<file path="src/rtl/alu_mux_pkg.sv">
// Shared datapath width and operand-B select encoding for the ALU source mux.
package alu_mux_pkg;

    localparam int XLEN = 32;

    typedef enum logic {
        ALUSRC_REG = 1'b0,
        ALUSRC_IMM = 1'b1
    } alusrc_e;

endpackage

</file>
<file path="src/rtl/alu_mux_sat_counter.sv">
// Up-counter with synchronous reset and enable that sticks at all-ones.
module sat_counter #(
    parameter int CNT_WIDTH = 16
) (
    input  logic                 clk,
    input  logic                 reset,
    input  logic                 i_en,
    output logic [CNT_WIDTH-1:0] o_count
);

    logic [CNT_WIDTH-1:0] r_count;
    logic                 w_at_max;

    assign w_at_max = (r_count == '1);

    always_ff @(posedge clk) begin
        if (reset) begin
            r_count <= '0;
        end else if (i_en && !w_at_max) begin
            r_count <= r_count + CNT_WIDTH'(1);
        end
    end

    assign o_count = r_count;

endmodule

</file>
<file path="src/rtl/alu_mux.sv">
// ALU operand-B selector: combinational RD2/immExt mux plus a registered copy
// and saturating per-source selection counters for observation.
module alu_mux
    import alu_mux_pkg::*;
#(
    parameter int WIDTH     = XLEN,
    parameter int CNT_WIDTH = 16
) (
    input  logic                 clk,
    input  logic                 reset,
    input  logic [WIDTH-1:0]     RD2,
    input  logic [WIDTH-1:0]     immExt,
    input  logic                 aluSrc,
    output logic [WIDTH-1:0]     srcB,
    output logic [WIDTH-1:0]     srcBQ,
    output logic [CNT_WIDTH-1:0] regSelCount,
    output logic [CNT_WIDTH-1:0] immSelCount
);

    logic [WIDTH-1:0] w_srcB;
    logic             w_sel_imm;
    logic             w_sel_reg;
    logic [WIDTH-1:0] r_srcBQ;

    // Equality keeps an X/Z select propagating to srcB instead of defaulting.
    assign w_sel_imm = (aluSrc == ALUSRC_IMM);
    assign w_sel_reg = (aluSrc == ALUSRC_REG);
    assign w_srcB    = w_sel_imm ? immExt : RD2;
    assign srcB      = w_srcB;

    always_ff @(posedge clk) begin
        if (reset) begin
            r_srcBQ <= '0;
        end else begin
            r_srcBQ <= w_srcB;
        end
    end

    assign srcBQ = r_srcBQ;

    sat_counter #(
        .CNT_WIDTH(CNT_WIDTH)
    ) u_reg_cnt (
        .clk    (clk),
        .reset  (reset),
        .i_en   (w_sel_reg),
        .o_count(regSelCount)
    );

    sat_counter #(
        .CNT_WIDTH(CNT_WIDTH)
    ) u_imm_cnt (
        .clk    (clk),
        .reset  (reset),
        .i_en   (w_sel_imm),
        .o_count(immSelCount)
    );

endmodule

</file>
<file path="config.mk">
export PLATFORM = ihp-sg13g2
export DESIGN_NAME = alu_mux
export DESIGN_NICKNAME = d
export VERILOG_FILES = /design/src/rtl/alu_mux_pkg.sv /design/src/rtl/alu_mux_sat_counter.sv /design/src/rtl/alu_mux.sv
export SDC_FILE = /design/constraint.sdc
export NUM_CORES = 1
export LEC_CHECK = 0
export ABC_AREA = 1
export BUFFER_PORTS_ARGS = -buffer_cell sg13g2_buf_2
export CORE_MARGIN = 18
export CORE_UTILIZATION = 44
export DETAILED_ROUTE_END_ITERATION = 16
export GPL_TIMING_DRIVEN = 0
export PLACE_DENSITY = 0.76
export SYNTH_ARGS = -nofsm -noshare
export SYNTH_HDL_FRONTEND = slang
export SYNTH_SLANG_ARGS = --single-unit
</file>
<file path="constraint.sdc">
create_clock -name clk -period 2.4 [get_ports clk]
set_clock_uncertainty 0.2 [all_clocks]
set_input_delay 0.12 -clock clk [delete_from_list [all_inputs] [get_ports clk]]
set_output_delay 0.12 -clock clk [all_outputs]
set_load 0.005 [all_outputs]
</file>
==> impl_results.md, run 1 <==
* I/O Buffers at 160
* Outcome: finished with violations
* Largest net degree at the start of global routing at 17
* Final min period at 2.177 ns
* Final Net Count at 794
* Final instance area at 9437 µm²
* Via count at 3618
* Die area at 23050 µm²
* Clk pwr share at 30.5%
* Row cnt at 30
* R2R setup slack at 0.22 ns
* Top cell type's share of synthesized area at 53.10%
* TritonCTS clock tree: built
* Post-synth top cells: 129 x nor2_1, 64 x dfrbpq_1, 41 x nand2_1
* Final Hold Fails at 0
* Register bit count reported by yosys at 64
* Int Power at 2.172 mW
* Design Power at 2.630 mW
* Slew @ Worst Pin at 0.2054 ns
* Clock Pin Slew Worst Setup and Hold Paths at 0.03 ns
* Leakage at 298.3 nW
* Reg2reg end: u_reg_cnt.o_count[6]$_SDFFE_PP0P_
* Final-layout fill cell count at 608
* Detailed-route wire length per cell at 23.69 µm
* Syn_area_per_cell at 14.91 µm²
* Reg power frac at 57.3%
* Synth unique cells at 26
* Synth area leader: dfrbpq_1
* Top cells by area, synth: dfrbpq_1 53%, nor2_1 16%, nor3_1 5.8%
* Crit path max fanout at 8
* Final number of max-transition violations at 0
* H-tree levels at 4
* CTS buffer count at 17
* Clock Latency Late Sink at 0.33 ns
* Top-count cell post-synth: nor2_1
* GPL Wtd Cong at 0.5979
* Die height at 151.8 µm
* R2r startpoint: u_reg_cnt.o_count[0]$_SDFFE_PP0P_
* Vias in the first global route at 3629
* Initial DRC count at 211
* Rel. slew slack at 91.81%
* Std-Cell Core Area at 13060 µm²
* WHS at 0.007205 ns
* Ports at 163
* Hpwl dp at 12880 µm
* Diode count at 0
* Post-route clock period utilization at 90.69%
* Worst min-delay path category: in -> reg
* First-pass DRT Iterations at 4
* Comb pwr share at 12.1%
* Tap Count at 0
* Max-cap violations at 0
* Failing checks: max-fanout violations
* CP Class: reg -> reg
* Seq/Total Area, Yosys at 53.10%
* Hold Crit Depth at 4
* Vias/cell at 4.990
* DRT Wirelength at 17180 µm
* Worst R2R Path Depth at 14
* Hold Crit Start: aluSrc
* Yosys warnings at 1
* Worst EP required at 2.42 ns
* Total grt overflow at 0
* CP endpoint kind: register
* Syn Std Cell Area at 5904 µm²
* Max clock buf depth at 2
* Placed standard-cell area at 7958 µm²
* Switching part of the total at 17.41%
* Arrival @ worst endpoint at 2.20 ns
* Area Growth Syn to Fin at 59.83%
* Net switching power at 0.4577 mW
* CTS root buf: buf_4
* DIE WIDTH at 151.8 µm
* Top FF cell, synth: dfrbpq_1
* Startpoint types: register
* Max Fclk at 459.5 MHz
* RSZ-0062 raised after global routing: false
* DRC violations left at 0
* First-pass GRT wire length at 26200 µm
* Max IR drop VDD at 5.374 mV
* Initial antenna violation count at 0
* PwrDens at 278.7 nW/µm²
* Max-fanout violation count at 1
* Initial Util at 45.19%
* Gate Count Post-Synth at 396
* GRT Total Usage at 10.12%
* Finish-stage setup viols at 0
* Clock sink count at 64
* Fraction of layout instances using a drive strength above 1 at 26.90%
* Fin Setup TNS at 0 ns
* Cells after DPL at 639
* Non-Filler Instances at 725
* ANT nets after route at 0
* Hold EP: u_imm_cnt.o_count[7]$_SDFFE_PP0P_
[cell usage in the layout (no fill, tap or decap), drive strengths merged, types with 4 or more instances in the layout]
| cell | instances |
|---|---|
| a21oi | 18 |
| xnor2 | 12 |
| nor2 | 132 |
| nand2 | 43 |
| o21ai | 4 |
| nand3 | 24 |
| tiehi | 64 |
| dlygate4sd3 | 64 |
| dfrbpq | 64 |
| nor2b | 4 |
| nor3 | 41 |
| buf | 224 |
| inv | 19 |
[power by group through the flow]
stage          logic (mW)  registers (mW)  clock network, mW
2_1_floorplan      0.0986            1.52                  0
3_3_place_gp        0.226            1.52                  0
3_5_place_dp        0.240            1.52                  0
4_1_cts             0.311            1.51              0.809
5_1_grt             0.349            1.51              0.856
6_report            0.318            1.51              0.803
[worst max-delay path by stage]
stage                                      start                                end  cells past startpoint
4_1_cts        u_reg_cnt.o_count[0]$_SDFFE_PP0P_  u_reg_cnt.o_count[6]$_SDFFE_PP0P_                     13
5_1_grt        u_imm_cnt.o_count[0]$_SDFFE_PP0P_  u_imm_cnt.o_count[3]$_SDFFE_PP0P_                     17
3_5_place_dp   u_reg_cnt.o_count[0]$_SDFFE_PP0P_  u_reg_cnt.o_count[6]$_SDFFE_PP0P_                     13
3_3_place_gp   u_reg_cnt.o_count[0]$_SDFFE_PP0P_  u_reg_cnt.o_count[1]$_SDFFE_PP0P_                     12
2_1_floorplan  u_reg_cnt.o_count[0]$_SDFFE_PP0P_  u_reg_cnt.o_count[9]$_SDFFE_PP0P_                     12
6_report       u_reg_cnt.o_count[0]$_SDFFE_PP0P_  u_reg_cnt.o_count[6]$_SDFFE_PP0P_                     14
[per-layer routing]
metal   vias to the layer above  wire [µm]  GRT usage (%)  part of all wire [%]
Metal4                        0        533         0.1970                   3.1
Metal1                     1928          -              -                     -
Metal5                        -          0              0                     0
Metal3                       77       6922          14.15                    40
Metal2                     1613       9721          27.88                    57
[flip-flops by register name, indices dropped and copies added, names as in the netlist]
signal	count
srcBQ	32
u_imm_cnt.o_count	16
u_reg_cnt.o_count	16
[cell families after synthesis]
| kind of cell | share of synthesized area (%) |
|---|---|
| AOI/OAI and AO/OA | 3.564 |
| other | 0.1229 |
| xor gates and xnor gates | 3.196 |
| DFF | 53.10 |
| and+or+nand+nor | 34.54 |
| buffers and inverters | 5.470 |
[repair_timing]
action	CTS	global route
resized for setup	0	1
endpoints found under the setup margin	0	19
hold buffers	64	0
setup buffers	0	5
endpoints found under the hold margin	32	0
[through the flow]
stage	utilization [%]	worst slack, ns
finish	72.24	0.2235
global route	72.24	0.01288
CTS	71.92	0.1200
detailed placement	60.92	0.1268
global placement	59.81	0.3318
floorplan	-	0.5575
[worst max-delay path, cell delays in order (launching register included)]
cell and delay, ns:
dfrbpq_1 0.24, nand2_2 0.10, nor3_2 0.13, nand4_1 0.20
nor3_2 0.19, nand4_1 0.15, buf_2 0.11, nor3_2 0.12
nand3_1 0.10, buf_4 0.11, nand2_2 0.08, inv_4 0.04
buf_1 0.16, nor2_1 0.09, nor2_1 0.05
[final cells by class]
cell class / instances / area (µm²) / share of cell area (%)
sequential: 64 / 3135 / 33.22
timing repair buffer: 249 / 2680 / 28.40
tie: 64 / 464.5 / 4.922
inverter: 19 / 110.7 / 1.173
clock buffer: 17 / 391.9 / 4.153
buffer: 22 / 212.3 / 2.250
multi-input combinational: 290 / 2442 / 25.88
(Power assumes the default switching activity.)
==> inputs of run 2 (changes only) <==
--- a/config.mk
+++ b/config.mk
@@ -7,11 +7,13 @@
 export LEC_CHECK = 0
 export ABC_AREA = 1
 export BUFFER_PORTS_ARGS = -buffer_cell sg13g2_buf_2
+export CELL_PAD_IN_SITES_DETAIL_PLACEMENT = 1
+export CELL_PAD_IN_SITES_GLOBAL_PLACEMENT = 1
 export CORE_MARGIN = 18
-export CORE_UTILIZATION = 44
+export CORE_UTILIZATION = 36
 export DETAILED_ROUTE_END_ITERATION = 16
 export GPL_TIMING_DRIVEN = 0
-export PLACE_DENSITY = 0.76
+export PLACE_DENSITY = 0.82
 export SYNTH_ARGS = -nofsm -noshare
 export SYNTH_HDL_FRONTEND = slang
 export SYNTH_SLANG_ARGS = --single-unit
==> impl_results.md, run 2 (synthesis gave the netlist of run 1 again) <==
* Outcome: finished with violations
* Failing checks: max-fanout violations
* Startpoint types: register
* Finish-stage setup viols at 0
* CP endpoint kind: register
* FF+latch area at 3135 µm²
* Tap Count at 0
* Post-route clock period utilization at 93.47%
* Initial Util at 37.07%
* Max Fclk at 445.8 MHz
* Largest net degree at the start of global routing at 17
* DRT Wirelength at 21160 µm
* Ports at 163
* Leakage at 383.8 nW
* Area Growth Syn to Fin at 60.57%
* Row cnt at 33
* Initial DRC count at 255
* Die area at 26920 µm²
* Vias in the first global route at 3965
* CP Class: reg -> reg
* Design Power at 2.658 mW
* Clock Pin Slew Worst Setup and Hold Paths at 0.03 ns
* Arrival @ worst endpoint at 2.25 ns
* PwrDens at 280.4 nW/µm²
* CTS root buf: buf_4
* Final number of max-transition violations at 0
* Max IR drop VDD at 3.566 mV
* R2r startpoint: u_reg_cnt.o_count[0]$_SDFFE_PP0P_
* Grt Metal4 use at 0.2395%
* Critical path launch point: u_reg_cnt.o_count[0]$_SDFFE_PP0P_
* Worst min-delay path category: reg -> reg
* Most frequent cells in the layout: 164 x buf_2, 129 x nor2_1, 65 x dlygate4sd3_1, 64 x dfrbpq_1, 64 x tiehi
* CTS buffer count at 17
* Diode count at 0
* GR Util Metal3 at 14.08%
* Grt Metal2 use at 31.14%
* DRC violations left at 0
* Final-layout fill cell count at 1154
* Detailed-route wire length per cell at 29.03 µm
* Hold Crit Start: u_imm_cnt.o_count[5]$_SDFFE_PP0P_
* Slew @ Worst Pin at 0.2134 ns
* Final min period at 2.243 ns
* DIE WIDTH at 164.1 µm
* Via count at 3866
* Die height at 164.1 µm
* Worst EP required at 2.41 ns
* Total grt overflow at 0
* Max-cap violations at 0
* Max reg flops at 32
* Busiest grt layer: Metal2
* Hpwl dp at 14580 µm
* Clock Latency Late Sink at 0.33 ns
* Multi-input logic area at 2442 µm²
* Initial antenna violation count at 0
* Non-Filler Instances at 729
* Final instance area at 9480 µm²
* Final Hold Fails at 0
* H-tree levels at 4
* GRT Total Usage at 10.85%
* Crit path max fanout at 8
* Placed standard-cell area at 7958 µm²
* Max-fanout violation count at 1
* I/O Buffers at 160
* Clock sink count at 64
* ANT nets after route at 0
* Max clock buf depth at 2
* Vias/cell at 5.303
* Most common cell after layout, fill and taps aside: buf_2
* GPL Wtd Cong at 0.5114
* First-pass GRT wire length at 31280 µm
* Fraction of layout instances using a drive strength above 1 at 27.16%
* Std-Cell Core Area at 15930 µm²
* TritonCTS clock tree: built
* Cells after DPL at 639
* Final Net Count at 798
* First-pass DRT Iterations at 4
* Rel. slew slack at 91.49%
## run 2: path summary, 6_finish.rpt
check,end,slack [ns],depth (start not counted)
worst min register to register,u_imm_cnt.o_count[5]$_SDFFE_PP0P_,0.1,2
worst max register to register,u_reg_cnt.o_count[8]$_SDFFE_PP0P_,0.16,15
worst max-delay path,u_reg_cnt.o_count[8]$_SDFFE_PP0P_,0.16,15
worst min-delay path,u_imm_cnt.o_count[5]$_SDFFE_PP0P_,0.1,2
## run 2: per-layer routing
metal / routed length [µm] / vias up
Metal1: - / 1926
Metal2: 12290 / 1808
Metal3: 8016 / 130
Metal4: 839 / 2
Metal5: 11 / -
## run 2: final cells by class
type / count / share of cell area, %
sequential: 64 / 33.07
inverter: 19 / 1.167
timing repair buffer: 253 / 28.71
multi-input combinational: 290 / 25.76
clock buffer: 17 / 4.134
tie: 64 / 4.900
buffer: 22 / 2.258
## run 2: critical path, cell delays in order, from the launching register on
cell and delay, ns:
dfrbpq_1 0.26, nand2_2 0.10, nor3_2 0.14, nand4_1 0.14
buf_2 0.11, nor3_2 0.13, nand4_1 0.16, buf_2 0.12
nor3_2 0.13, nand3_1 0.10, buf_4 0.12, buf_8 0.08
buf_1 0.14, nand3_1 0.07, nand2_1 0.05, nor2_1 0.07
## run 2: power by group
group | total [mW] | internal, mW | switching [mW]
clock | 0.811 | 0.501 | 0.309
sequential | 1.51 | 1.49 | 0.0173
combinational | 0.336 | 0.178 | 0.159
## run 2: stage by stage
stage / hold slack [ns] / worst slack, ns / setup TNS [ns] / utilization [%]
6_report: 0.09900 / 0.1567 / 0 / 59.52
3_3_place_gp: 0.09173 / 0.3108 / 0 / 49.05
4_1_cts: 0.1063 / 0.03407 / 0 / 59.09
2_1_floorplan: 0.06382 / 0.5575 / 0 / -
3_5_place_dp: 0.08955 / 0.03917 / 0 / 49.97
5_1_grt: 0.1256 / -0.03953 / -0.04242 / 59.52
## run 2: what timing repair did
action	in CTS	in global routing
setup endpoints to repair	0	22
endpoints found under the hold margin	33	0
hold buffers	65	0
gates resized for setup	0	3
setup buffers	0	8
==> inputs of run 3 (changes only) <==
--- a/config.mk
+++ b/config.mk
@@ -10,10 +10,11 @@
 export CELL_PAD_IN_SITES_DETAIL_PLACEMENT = 1
 export CELL_PAD_IN_SITES_GLOBAL_PLACEMENT = 1
 export CORE_MARGIN = 18
-export CORE_UTILIZATION = 36
+export CORE_UTILIZATION = 35
 export DETAILED_ROUTE_END_ITERATION = 16
 export GPL_TIMING_DRIVEN = 0
-export PLACE_DENSITY = 0.82
+export PLACE_DENSITY = 0.8
+export REMOVE_ABC_BUFFERS = 1
 export SYNTH_ARGS = -nofsm -noshare
 export SYNTH_HDL_FRONTEND = slang
 export SYNTH_SLANG_ARGS = --single-unit
==> impl_results.md, run 3 (synthesis gave the netlist of run 1 again) <==
* Area Growth Syn to Fin at 58.60%
* Fraction of layout instances using a drive strength above 1 at 26.81%
* PwrDens at 283.8 nW/µm²
* DRC violations left at 0
* Failing checks: max-fanout violations
* DIE WIDTH at 165.9 µm
* Final Hold Fails at 0
* Most frequent cells in the layout: 165 x buf_2, 129 x nor2_1, 65 x dlygate4sd3_1, 64 x dfrbpq_1, 64 x tiehi
* Dpl ws at -0.1116 ns
* Busiest grt layer: Metal2
* Largest net degree at the start of global routing at 17
* DRT Wirelength at 20440 µm
* Multi-input logic area at 2442 µm²
* Reg2reg end: u_reg_cnt.o_count[4]$_SDFFE_PP0P_
* Setup WS post-layout at 0.2020 ns
* H-tree levels at 4
* Max Fclk at 455.0 MHz
* Clock Latency Late Sink at 0.33 ns
* CP endpoint kind: register
* Design Power at 2.657 mW
* First-pass GRT wire length at 31140 µm
* Ports at 163
* Initial DRC count at 167
* Max reg flops at 32
* Comb pwr share at 12.6%
* Final number of max-transition violations at 0
* Initial Util at 35.45%
* Clock sink count at 64
* Leakage at 440.7 nW
* Hpwl dp at 13750 µm
* Max-fanout violation count at 1
* Reg power frac at 56.8%
* Final Net Count at 789
* CTS buffer count at 17
* Switching part of the total at 18.32%
* Int Power at 2.170 mW
* Die height at 165.9 µm
* Rel. slew slack at 91.18%
* Diode count at 0
* R2r startpoint: u_reg_cnt.o_count[0]$_SDFFE_PP0P_
* Worst R2R Path Depth at 14
* Total grt overflow at 0
* R2R setup slack at 0.20 ns
* Final-layout fill cell count at 1185
* Crit path max fanout at 8
* Final min period at 2.198 ns
* RSZ-0062 raised after global routing: true
* Clk pwr share at 30.6%
* First-pass DRT Iterations at 4
* I/O Buffers at 162
* Die area at 27520 µm²
* FF+latch area at 3135 µm²
* Placed standard-cell area at 7858 µm²
* Grt Metal2 use at 26.03%
* Tap Count at 0
* Final instance area at 9364 µm²
* GPL Wtd Cong at 0.6049
* Outcome: finished with violations
* Vias in the first global route at 3990
* Arrival @ worst endpoint at 2.21 ns
* Worst EP required at 2.41 ns
* Post-route clock period utilization at 91.58%
* Detailed-route wire length per cell at 28.39 µm
* Most common cell after layout, fill and taps aside: buf_2
* GR Util Metal3 at 15.69%
* TritonCTS clock tree: built
* CTS root buf: buf_4
* ANT nets after route at 0
* Grt Metal4 use at 0.1150%
* Critical path launch point: u_reg_cnt.o_count[0]$_SDFFE_PP0P_
* CP Class: reg -> reg
* Std-Cell Core Area at 16660 µm²
* Finish-stage setup viols at 0
* Vias/cell at 5.181
* Worst Setup EP: u_reg_cnt.o_count[4]$_SDFFE_PP0P_
* Row cnt at 34
* Max clock buf depth at 2
* Clock Pin Slew Worst Setup and Hold Paths at 0.03 ns
* Slew @ Worst Pin at 0.2212 ns
* Worst min-delay path category: in -> reg
* Fin Setup TNS at 0 ns
* Max-cap violations at 0
* Max IR drop VDD at 4.180 mV
* Startpoint types: register
* GRT Total Usage at 10.14%
* Net switching power at 0.4870 mW
* Via count at 3730
* Initial antenna violation count at 0
-- run 3: changes by cell type in the layout (fill, tap and decap cells not counted), sizes merged --
cell	delta
buf	-9
-- run 3: how the worst min path moves through the flow --
stage	cells after the start	slack, ns	endpoint	from
after floorplan	1	-0.03	u_imm_cnt.o_count[10]$_SDFFE_PP0P_	reset
after global placement	2	0.09	u_imm_cnt.o_count[3]$_SDFFE_PP0P_	u_imm_cnt.o_count[3]$_SDFFE_PP0P_
after detailed placement	2	0.12	u_imm_cnt.o_count[7]$_SDFFE_PP0P_	u_imm_cnt.o_count[7]$_SDFFE_PP0P_
after CTS	5	0.03	u_imm_cnt.o_count[12]$_SDFFE_PP0P_	aluSrc
after global routing	5	0.07	u_imm_cnt.o_count[2]$_SDFFE_PP0P_	aluSrc
final	5	0.06	u_imm_cnt.o_count[12]$_SDFFE_PP0P_	aluSrc
-- run 3: stage by stage --
step / hold slack (ns) / instances / utilization [%]
floorplan: -0.02728 / 437 / -
global placement: 0.09303 / 599 / 45.74
detailed placement: 0.1156 / 632 / 47.18
CTS: 0.03436 / 716 / 55.99
global route: 0.06924 / 720 / 56.22
finish: 0.05828 / 720 / 56.22
-- run 3: layer usage --
metal / wire, µm / vias up
Metal1: - / 1908
Metal2: 10970 / 1761
Metal3: 9141 / 61
Metal4: 324 / 0
Metal5: 0 / -
-- run 3: what timing repair did --
action | in CTS | in global routing
resized for setup | 0 | 3
setup buffers | 2 | 4
hold buffers | 65 | 0
pin swaps | 2 | 3
setup endpoints to repair | 8 | 16
endpoints found under the hold margin | 38 | 0
-- run 3: final cells by class --
class                   instances  share of cell area (%)
repair buffers                266                   30.11
flip-flops and latches         64                   33.48
tie cells                      64                   4.960
inverters                      19                   1.182
clock buffers                  17                   4.185
multi-input cells             290                   26.08
-- run 3: critical path: stages (launching register included) --
cell and delay [ns]:
dfrbpq_1 0.25, nand2_2 0.10, nor3_2 0.14, nand4_1 0.18, nor3_2 0.20, nand4_1 0.12
buf_2 0.11, nor3_2 0.12, nand3_1 0.13, buf_2 0.15, nand2_2 0.09, inv_4 0.04
buf_2 0.13, nor2_1 0.08, nor2_1 0.04
-- run 3: power groups by stage --
stage / registers [mW] / clock network [mW] / logic, mW
floorplan: 1.52 / 0 / 0.0848
global placement: 1.52 / 0 / 0.224
detailed placement: 1.52 / 0 / 0.241
CTS: 1.51 / 0.825 / 0.314
global route: 1.51 / 0.884 / 0.361
finish: 1.51 / 0.813 / 0.334
